`config.mk`:
```
export PLATFORM = asap7
export DESIGN_NAME = data_mem_access_unit
export DESIGN_NICKNAME = d
export VERILOG_FILES = /design/src/rtl/mem_access_pkg.sv /design/src/rtl/load_store_align.sv /design/src/rtl/data_mem_access_unit.sv
export SDC_FILE = /design/constraint.sdc
export NUM_CORES = 1
export LEC_CHECK = 0
export ABC_AREA = 1
export BUFFER_PORTS_ARGS = -buffer_cell BUFx2_ASAP7_75t_R
export CORE_UTILIZATION = 40
export CORNER = BC
export DETAILED_ROUTE_END_ITERATION = 10
export PLACE_DENSITY = 0.72
export SYNTH_ARGS = -nofsm -noshare
export SYNTH_HDL_FRONTEND = slang
export SYNTH_SLANG_ARGS = --single-unit
```
`constraint.sdc`:
```
# times in ps, capacitances in fF
create_clock -name clk -period 280 [get_ports clk]
set_input_delay 14 -clock clk [delete_from_list [all_inputs] [get_ports clk]]
set_output_delay 14 -clock clk [all_outputs]
set_load 2 [all_outputs]
```
`src/rtl/mem_access_pkg.sv`:
```
// Shared definitions for the M-stage data memory access unit:
// RV32I load/store funct3 codes, FSM state encoding, byte-strobe patterns
// and the misaligned-access predicate.
package mem_access_pkg;

  localparam int unsigned XLEN = 32;
  localparam int unsigned STRB_W_BITS = XLEN / 8;

  // RV32I funct3 encodings for loads/stores
  localparam logic [2:0] F3_B  = 3'b000;
  localparam logic [2:0] F3_H  = 3'b001;
  localparam logic [2:0] F3_W  = 3'b010;
  localparam logic [2:0] F3_BU = 3'b100;
  localparam logic [2:0] F3_HU = 3'b101;

  // Access size as carried by funct3[1:0]; 2'b10 and 2'b11 both mean word
  localparam logic [1:0] SZ_B = 2'b00;
  localparam logic [1:0] SZ_H = 2'b01;

  typedef enum logic [1:0] {
    ST_IDLE     = 2'd0,
    ST_REQ      = 2'd1,
    ST_WAIT_RSP = 2'd2,
    ST_DONE     = 2'd3
  } state_e;

  localparam logic [STRB_W_BITS-1:0] STRB_NONE = 4'b0000;
  localparam logic [STRB_W_BITS-1:0] STRB_B0   = 4'b0001;
  localparam logic [STRB_W_BITS-1:0] STRB_HLO  = 4'b0011;
  localparam logic [STRB_W_BITS-1:0] STRB_HHI  = 4'b1100;
  localparam logic [STRB_W_BITS-1:0] STRB_W    = 4'b1111;

  // Half needs addr[0]=0, word needs addr[1:0]=0; bytes are always aligned
  function automatic logic is_misaligned(input logic [1:0] size, input logic [1:0] off);
    case (size)
      SZ_B:    return 1'b0;
      SZ_H:    return off[0];
      default: return (off != 2'b00);
    endcase
  endfunction

endpackage

```
`src/rtl/load_store_align.sv`:
```
// Combinational lane steering for the data memory access unit.
//   st_size/st_off/st_data  -> st_wdata_c/st_wstrb_c : store lane replication + byte enables
//   ld_funct3/ld_off/ld_rdata -> ld_data_c           : load lane select + sign/zero extension
module load_store_align
  import mem_access_pkg::*;
(
  input  logic [1:0]             st_size,
  input  logic [1:0]             st_off,
  input  logic [XLEN-1:0]        st_data,
  output logic [XLEN-1:0]        st_wdata_c,
  output logic [STRB_W_BITS-1:0] st_wstrb_c,
  input  logic [2:0]             ld_funct3,
  input  logic [1:0]             ld_off,
  input  logic [XLEN-1:0]        ld_rdata,
  output logic [XLEN-1:0]        ld_data_c
);

  logic [7:0]  ld_byte_c;
  logic [15:0] ld_half_c;

  // Store: replicate the low byte/half into every lane so any strobe lines up
  always_comb begin
    st_wdata_c = st_data;
    st_wstrb_c = STRB_W;
    case (st_size)
      SZ_B: begin
        st_wdata_c = {4{st_data[7:0]}};
        st_wstrb_c = STRB_B0 << st_off;
      end
      SZ_H: begin
        st_wdata_c = {2{st_data[15:0]}};
        st_wstrb_c = st_off[1] ? STRB_HHI : STRB_HLO;
      end
      default: ;
    endcase
  end

  // Load: pick the lane then extend; unknown funct3 falls through to a word
  always_comb begin
    ld_byte_c = ld_rdata[{ld_off, 3'b000} +: 8];
    ld_half_c = ld_off[1] ? ld_rdata[31:16] : ld_rdata[15:0];
    case (ld_funct3)
      F3_B:    ld_data_c = {{24{ld_byte_c[7]}}, ld_byte_c};
      F3_BU:   ld_data_c = {24'h000000, ld_byte_c};
      F3_H:    ld_data_c = {{16{ld_half_c[15]}}, ld_half_c};
      F3_HU:   ld_data_c = {16'h0000, ld_half_c};
      default: ld_data_c = ld_rdata;
    endcase
  end

endmodule

```
`src/rtl/data_mem_access_unit.sv`:
```
// M-stage data memory access controller.
// Accepts a load/store from the E->M registers, runs one valid/ready request
// on the data bus (waiting for the read response on loads), and returns the
// extended load result in ReadDataM. StallM freezes the pipeline meanwhile.
//   clk, rst (async, active-low)
//   ALUResultM, WriteDataM, MemWriteM, MemReadM, Funct3M : access from M stage
//   ReadDataM, StallM, MisalignM                          : to pipeline
//   mem_req_* / mem_rsp_*                                 : data memory bus
// Build option: define MISALIGN_TRAP_EN to trap misaligned half/word accesses
// (no bus request, MisalignM pulse, loads return 0); otherwise MisalignM is 0
// and the low address bits are simply truncated.
module data_mem_access_unit
  import mem_access_pkg::*;
#(
  parameter int unsigned ADDR_WIDTH = 32
) (
  input  logic                   clk,
  input  logic                   rst,
  input  logic [XLEN-1:0]        ALUResultM,
  input  logic [XLEN-1:0]        WriteDataM,
  input  logic                   MemWriteM,
  input  logic                   MemReadM,
  input  logic [2:0]             Funct3M,
  output logic [XLEN-1:0]        ReadDataM,
  output logic                   StallM,
  output logic                   MisalignM,
  output logic                   mem_req_valid,
  input  logic                   mem_req_ready,
  output logic                   mem_req_we,
  output logic [ADDR_WIDTH-1:0]  mem_req_addr,
  output logic [XLEN-1:0]        mem_req_wdata,
  output logic [STRB_W_BITS-1:0] mem_req_wstrb,
  input  logic                   mem_rsp_valid,
  input  logic [XLEN-1:0]        mem_rsp_rdata
);

  state_e                 state_q, state_d;
  logic [ADDR_WIDTH-1:0]  addr_q, addr_d;
  logic                   we_q, we_d;
  logic [XLEN-1:0]        wdata_q, wdata_d;
  logic [STRB_W_BITS-1:0] wstrb_q, wstrb_d;
  logic [2:0]             funct3_q, funct3_d;
  logic [1:0]             off_q, off_d;
  logic                   req_valid_q, req_valid_d;
  logic [XLEN-1:0]        rdata_q, rdata_d;
  logic                   misalign_q, misalign_d;

  logic                   access_c;
  logic                   misalign_c;
  logic [XLEN-1:0]        st_wdata_c;
  logic [STRB_W_BITS-1:0] st_wstrb_c;
  logic [XLEN-1:0]        ld_data_c;

  assign access_c = MemReadM | MemWriteM;

`ifdef MISALIGN_TRAP_EN
  assign misalign_c = is_misaligned(Funct3M[1:0], ALUResultM[1:0]);
`else
  assign misalign_c = 1'b0;
`endif

  load_store_align u_align (
    .st_size    (Funct3M[1:0]),
    .st_off     (ALUResultM[1:0]),
    .st_data    (WriteDataM),
    .st_wdata_c (st_wdata_c),
    .st_wstrb_c (st_wstrb_c),
    .ld_funct3  (funct3_q),
    .ld_off     (off_q),
    .ld_rdata   (mem_rsp_rdata),
    .ld_data_c  (ld_data_c)
  );

  // State register
  always_ff @(posedge clk or negedge rst) begin
    if (!rst) state_q <= ST_IDLE;
    else      state_q <= state_d;
  end

  // Next-state logic; a simultaneous read+write is handled as a store via we_q
  always_comb begin
    state_d = state_q;
    case (state_q)
      ST_IDLE:     if (access_c) state_d = misalign_c ? ST_DONE : ST_REQ;
      ST_REQ:      if (req_valid_q && mem_req_ready) state_d = we_q ? ST_DONE : ST_WAIT_RSP;
      ST_WAIT_RSP: if (mem_rsp_valid) state_d = ST_DONE;
      ST_DONE:     state_d = ST_IDLE;
      default:     state_d = ST_IDLE;
    endcase
  end

  // Output / datapath next values; request fields only load in IDLE so they
  // stay stable for the whole REQ phase
  always_comb begin
    addr_d      = addr_q;
    we_d        = we_q;
    wdata_d     = wdata_q;
    wstrb_d     = wstrb_q;
    funct3_d    = funct3_q;
    off_d       = off_q;
    rdata_d     = rdata_q;
    misalign_d  = 1'b0;
    req_valid_d = (state_d == ST_REQ);
    StallM      = 1'b0;
    case (state_q)
      ST_IDLE: begin
        StallM = access_c;
        if (access_c) begin
          if (misalign_c) begin
            misalign_d = 1'b1;
            if (!MemWriteM) rdata_d = '0;
          end else begin
            addr_d   = {ALUResultM[ADDR_WIDTH-1:2], 2'b00};
            we_d     = MemWriteM;
            wdata_d  = MemWriteM ? st_wdata_c : '0;
            wstrb_d  = MemWriteM ? st_wstrb_c : STRB_NONE;
            funct3_d = Funct3M;
            off_d    = ALUResultM[1:0];
          end
        end
      end
      ST_REQ:      StallM = 1'b1;
      ST_WAIT_RSP: begin
        StallM = 1'b1;
        if (mem_rsp_valid) rdata_d = ld_data_c;
      end
      default: ;
    endcase
  end

  // Datapath registers
  always_ff @(posedge clk or negedge rst) begin
    if (!rst) begin
      addr_q      <= '0;
      we_q        <= 1'b0;
      wdata_q     <= '0;
      wstrb_q     <= STRB_NONE;
      funct3_q    <= 3'b000;
      off_q       <= 2'b00;
      req_valid_q <= 1'b0;
      rdata_q     <= '0;
      misalign_q  <= 1'b0;
    end else begin
      addr_q      <= addr_d;
      we_q        <= we_d;
      wdata_q     <= wdata_d;
      wstrb_q     <= wstrb_d;
      funct3_q    <= funct3_d;
      off_q       <= off_d;
      req_valid_q <= req_valid_d;
      rdata_q     <= rdata_d;
      misalign_q  <= misalign_d;
    end
  end

  assign mem_req_valid = req_valid_q;
  assign mem_req_we    = we_q;
  assign mem_req_addr  = addr_q;
  assign mem_req_wdata = wdata_q;
  assign mem_req_wstrb = wstrb_q;
  assign ReadDataM     = rdata_q;
  assign MisalignM     = misalign_q;

endmodule

```
Word-level counts from Yosys, hierarchy flattened
Cells that the tools add are included.
{ "word_totals": {"word_cells": 40, "reg_bits": 107, "input_bits": 105, "out_inout_bits": 104} }
{ "classes": {"n_eq_ne": 8, "reduce_logical": 7, "shift": 2, "mux": 13, "bitwise": 1} }
{ "op_table": {"columns": ["operator", "count"], "rows": [
  ["32-bit one-hot mux with 4 select lines", 1],
  ["32-bit one-hot mux with 2 select lines", 1],
  ["32-bit 2-to-1 mux", 1],
  ["32-bit by 6-bit indexed part select with 8-bit output", 1],
  ["16-bit 2-to-1 mux", 1],
  ["4-bit 2-to-1 mux", 2],
  ["2-bit one-hot mux with 4 select lines", 1],
  ["4-bit one-hot mux with 2 select lines", 1],
  ["2-bit by 1-bit == test with 1-bit output, second input constant", 3],
  ["3-bit == test, second input constant", 2],
  ["2-bit 2-to-1 mux", 3],
  ["2-bit == test, second input constant", 2],
  ["2-bit logical NOT", 2],
  ["2-bit AND reduction", 2],
  ["1-bit by 2-bit << shifter with 4-bit output, first input constant", 1],
  ["3-bit by 1-bit == test with 1-bit output, second input constant", 1],
  ["3-bit logical NOT", 1],
  ["1-bit one-hot mux with 2 select lines", 1],
  ["2-bit OR reduction", 1],
  ["1-bit logical AND", 1],
  ["1-bit 2-to-1 mux", 1],
  ["1-bit OR", 1]
]} }

Logic depth before layout (Yosys ltp)
{ "logic_depth": {"ltp_word": 4, "depth_mapped": 8, "depth_no_buf": 6} }

Modules after synthesis
Synthesis repeated with hierarchy kept, for this count alone.
{ "unflattened": {"cells_unflattened": 683, "area_unflattened_um2": 93.633} }
{ "by_module_without_submodules": {"columns": ["module", "cells_per_inst", "instances", "seq_area_each_um2", "area_per_inst_um2"], "rows": [
  ["data_mem_access_unit", 465, 1, 40.562, 69.736],
  ["load_store_align", 218, 1, 0.000, 23.897]
]} }

Worst setup path before layout
Ideal clock, no wire load.
{ "synth_timing": {"kind": "register to register", "from": "register funct3_q[1]", "to": "register rdata_q[22], in the netlist ReadDataM[22]", "setup_time_ps": 14.9, "t_required_ps": 265.1, "setup_slack_ps": 108.0, "path_stages_with_launch": 8, "period_less_slack_ps": 172.0, "arrival_time_ps": 157.1, "path_buffers": 1, "cell_sequence": "DFFASRHQNx1 -> INVx4 -> NOR2x2 -> OAI21x1 -> NOR2x1 -> NOR2x2 -> BUFx12f -> AOI21x1"} }
{ "synth_between": {"elab_chain_cells": 2} }
{ "synth_lines": {"columns": ["item", "line_no", "source"], "rows": [
  ["from (decl)", "data_mem_access_unit.sv:42", "logic [2:0] funct3_q, funct3_d;"],
  ["from (signal assigned)", "data_mem_access_unit.sv:148", "funct3_q <= funct3_d;"],
  ["3-bit == test (tied with other cells)", "load_store_align.sv:42", "case (ld_funct3)"],
  ["32-bit one-hot mux with 4 select lines *", "load_store_align.sv:42", null],
  ["to (signal assigned)", "data_mem_access_unit.sv:151", "rdata_q <= rdata_d;"],
  ["to (decl)", "data_mem_access_unit.sv:45", "logic [XLEN-1:0] rdata_q, rdata_d;"]
]} }
Every way passes the cells marked *; elsewhere a longest branch is shown, timed or not.
A chain may end at the register's enable or synchronous reset.

Worst setup path in the final report
{ "layout_timing": {"from": "register state_q[1]", "to": "output StallM"} }
{ "layout_between": {"elab_chain_cells": 3} }
{ "layout_lines": {"columns": ["item", "line_no", "source"], "rows": [
  ["from (decl)", "data_mem_access_unit.sv:37", "state_e state_q, state_d;"],
  ["from (signal assigned)", "data_mem_access_unit.sv:77", "else state_q <= state_d;"],
  ["2-bit == test / 2-bit by 1-bit == test with 1-bit output (equally long branches)", "data_mem_access_unit.sv:105", "case (state_q)"],
  ["2-bit OR reduction (no source line)", null, null],
  ["1-bit one-hot mux with 2 select lines *", "data_mem_access_unit.sv:105", null],
  ["to (decl)", "data_mem_access_unit.sv:25", "output logic StallM,"]
]} }
Marked as above.

==> flow_summary_export.csv <==
group,metric,value,unit
sta,finalSetupTns,0,ps
clock_tree,htree_levels,3,
sta,fin_crit_sh,92.9,%
cells_and_area,multi_input_area,35.1,um2
sta,relSlewSlack,63.9,%
drt,via_per_inst,5.89,
placement,gp_congestion,0.547,
drt,drt_first_pass_iters,3,
placement,place_hpwl,1500,um
global_route,grt_use_total,9.59,%
global_route,grt_pass1_vias,7094,
global_route,gr-total-overflow,0,
critical_path,path_cells,"NAND2x1 > NOR2x2 > BUFx6f > OR3x1 > BUFx2",
critical_path,slowest_delay,57,ps
floorplanning,io-pin-count,209,
logic_synthesis,synth.avg_cell_area,0.136,um2
clock_tree,cts_buffers,9,
placement,preCtsSetupSlack,57.4,ps
critical_path,crit_path_top_delay_cell,"DFFASRHQNx1",
critical_path,start_kind,"register",
min_path,hp-start,"WriteDataM[3]",
logic_synthesis,yosysWarnings,1,
clock_tree,cts.path.max_buffers,2,
critical_path,path_class,"register to primary output",
cells_and_area,final_cell_mix,"BUFx2, INVx1, DFFASRHQNx1, TIEHIx1, AO21x1",
global_route,grt_max_degree,47,
critical_path,cp.required,266,ps
clock_tree,clkTransAtPathRegs,28,ps
critical_path,r2r.worst_path.cells,5,
cells_and_area,nets,1262,
drt,wire_per_inst,1.74,um
sta,tightest_slew,116,ps
global_route,grt_first_pass_wirelength,3450,um
floorplanning,start_util,40.8,%
clock_tree,root_buffer,"BUFx4",
logic_synthesis,yosysUniqueCellTypes,26,
cells_and_area,final_area,126,um2
sta,setup_ws,20.0,ps
clock_tree,cts_resized,0,
critical_path,path_buf_inv,2,
clock_tree,cts_tree,"built",
sta,rsz0062_at_grt,"false",
clock_tree,clkSinkCount,107,
min_path,holdPathStages,5,
floorplanning,rows,53,
floorplanning,die_w,16.6,um
cells_and_area,areaGrowthSynthToFinish,48.5,%
run,max-cap-violations,0,
clock_tree,cts_setup_buffers,0,
clock_tree,insertion_delay,52,ps
floorplanning,dieArea,274,um2
drt,drc,0,
cells_and_area,fillers,1042,
critical_path,r2r-start,"state_q[1]$_DFF_PN0_",
drt,wl_m2,760,um
drt,vias,7469,
floorplanning,coreArea,208,um2
status,status,"complete, no violations",
critical_path,r2r_end,"mem_req_wdata[2]$_DFFE_PN0P_",
logic_synthesis,yosysSeqAreaShare,47.9,%
min_path,min_to,"mem_req_wdata[11]$_DFFE_PN0P_",
critical_path,cp_max_fo,26,
critical_path,crit_family,"simple AND/OR/NAND/NOR gates",
cells_and_area,seq_area,40.6,um2
drt,wl_m4,258,um
critical_path,critPathCaptureType,"primary output",
sta,hold_viol,0,
sta,period_minus_slack,260,ps
min_path,hold_class,"input port to register",
placement,place_area,106,um2
sta,skew,4.57,ps
drt,dr_wl_m3,1080,um
critical_path,r2r_setup_slack,44,ps
pwr,p_leak,59.6,nW
floorplanning,die_y,16.6,um
drt,routed_wl,2210,um
pwr,power.density,27100,nW/um2
sta,finalSetupViolations,0,
cells_and_area,layout_commonest_cell,"BUFx2",
critical_path,worst_ep_arrival_time,246,ps
sta,slew_viol_final,0,
logic_synthesis,synth_area,84.8,um2
sta,max_clock_freq,3.85,GHz
cells_and_area,insertedDiodeCount,0,
drt,drt_iter0_drc,149,
placement,io_buffer_count,205,
drt,ant_nets,0,
pwr,peakVddDrop,7.11,mV
pwr,p_total,3.41,mW
logic_synthesis,syn_inst,622,
cells_and_area,drive_above_1_share,47.4,%
logic_synthesis,ys_ff_latch,107,
-- layout make-up --
| type | instances | area share [%] |
|---|---|---|
| flip-flops and latches | 107 | 32.2 |
| multi-input cells | 339 | 27.9 |
| repair buffers | 451 | 26.4 |
| inverters | 139 | 4.92 |
| tie cells | 110 | 3.82 |
| well taps | 106 | 2.46 |
| clock inverters | 7 | 1.58 |
| clock buffers | 9 | 0.730 |
-- state kept, by name, indices dropped and copies added (netlist names) --
signal / cells
ReadDataM: 32
funct3_q: 3
mem_req_addr: 30
mem_req_valid: 1
mem_req_wdata: 32
mem_req_we: 1
mem_req_wstrb: 4
off_q: 2
state_q: 2
-- through the flow --
step	std cells	hold WS, ps	utilization, %
after floorplan	730	-2.90	-
after global placement	1014	28.7	50.8
after detailed placement	1014	29.0	50.8
after CTS	1237	-12.7	59.5
after global routing	1268	0.256	60.5
final	1268	1.84	60.5
-- synth_stat cells --
cell         instances  area [um2]
NAND2x1             38        3.32
AO21x1              57        4.99
INVx1              133        5.82
AO22x1              21        2.76
OAI22x1              8        1.17
INVx2                5       0.292
BUFx12f              1       0.262
DFFASRHQNx1        107        40.6
NOR2x1              44        3.85
AOI21x1             42        4.90
AOI22x1             15        2.19
OR3x1                1      0.0875
BUFx3                4       0.350
OA21x2              24        2.45
BUFx2               28        2.04
INVx4                1      0.0875
OAI21x1             24        2.80
TIEHIx1              1      0.0437
TIELOx1              1      0.0437
AOI211x1             8        1.40
AND3x1               4       0.350
OR2x2                1      0.0875
BUFx6f               1       0.146
NOR2x2               2       0.292
AND2x2              50        4.37
BUFx4f               1       0.117
-- metal layers --
layer	part of all wire [%]	vias up	GRT usage (%)
M3	49	507	19.0
M1	-	2909	-
M5	4.9	0	3.71
M7	0	-	0
M4	12	115	4.32
M2	34	3938	20.1
M6	0	0	0
-- report_power, final --
| part | leakage, nW | internal, mW | switching (mW) | total, mW |
|---|---|---|---|---|
| Clock | 1.52 | 0.110 | 0.243 | 0.354 |
| Sequential | 12.4 | 0.964 | 0.194 | 1.16 |
| Combinational | 45.6 | 0.897 | 0.997 | 1.89 |
-- worst max-delay path by stage --
| stage | from | endpoint | slack [ps] | cells past startpoint |
|---|---|---|---|---|
| after floorplan | funct3_q[1]$_DFFE_PN0P_ | ReadDataM[22]$_DFFE_PN0P_ | 108 | 7 |
| after global placement | state_q[1]$_DFF_PN0_ | mem_req_wdata[18]$_DFFE_PN0P_ | 58 | 4 |
| after detailed placement | state_q[1]$_DFF_PN0_ | mem_req_wdata[23]$_DFFE_PN0P_ | 57 | 4 |
| after CTS | state_q[1]$_DFF_PN0_ | StallM | 17 | 5 |
| after global routing | state_q[1]$_DFF_PN0_ | StallM | 9 | 5 |
| final | state_q[1]$_DFF_PN0_ | StallM | 20 | 5 |
-- cells by family (layout without fill, tap and decap cells) --
logic type	count (synthesis)	count (layout)	synth area share (%)
buffers and inverters	174	606	10.7
AND/OR/NAND/NOR	140	140	14.6
other	2	110	0.103
flip-flops	107	107	47.9
AO/OA/AOI/OAI	199	199	26.7
-- tightest hold or removal path, delay by kind of cell --
kind / cells / cell delay, ps
AND/OR/NAND/NOR: 1 / 10
buffers and inverters: 2 / 24
AO/OA/AOI/OAI: 2 / 20
-- repair_timing --
action,in CTS,in global routing
hold buffers,207,31
hold endpoints to repair,142,25
setup endpoints to repair,0,0
No activity file was read; power rests on OpenSTA's default activity.
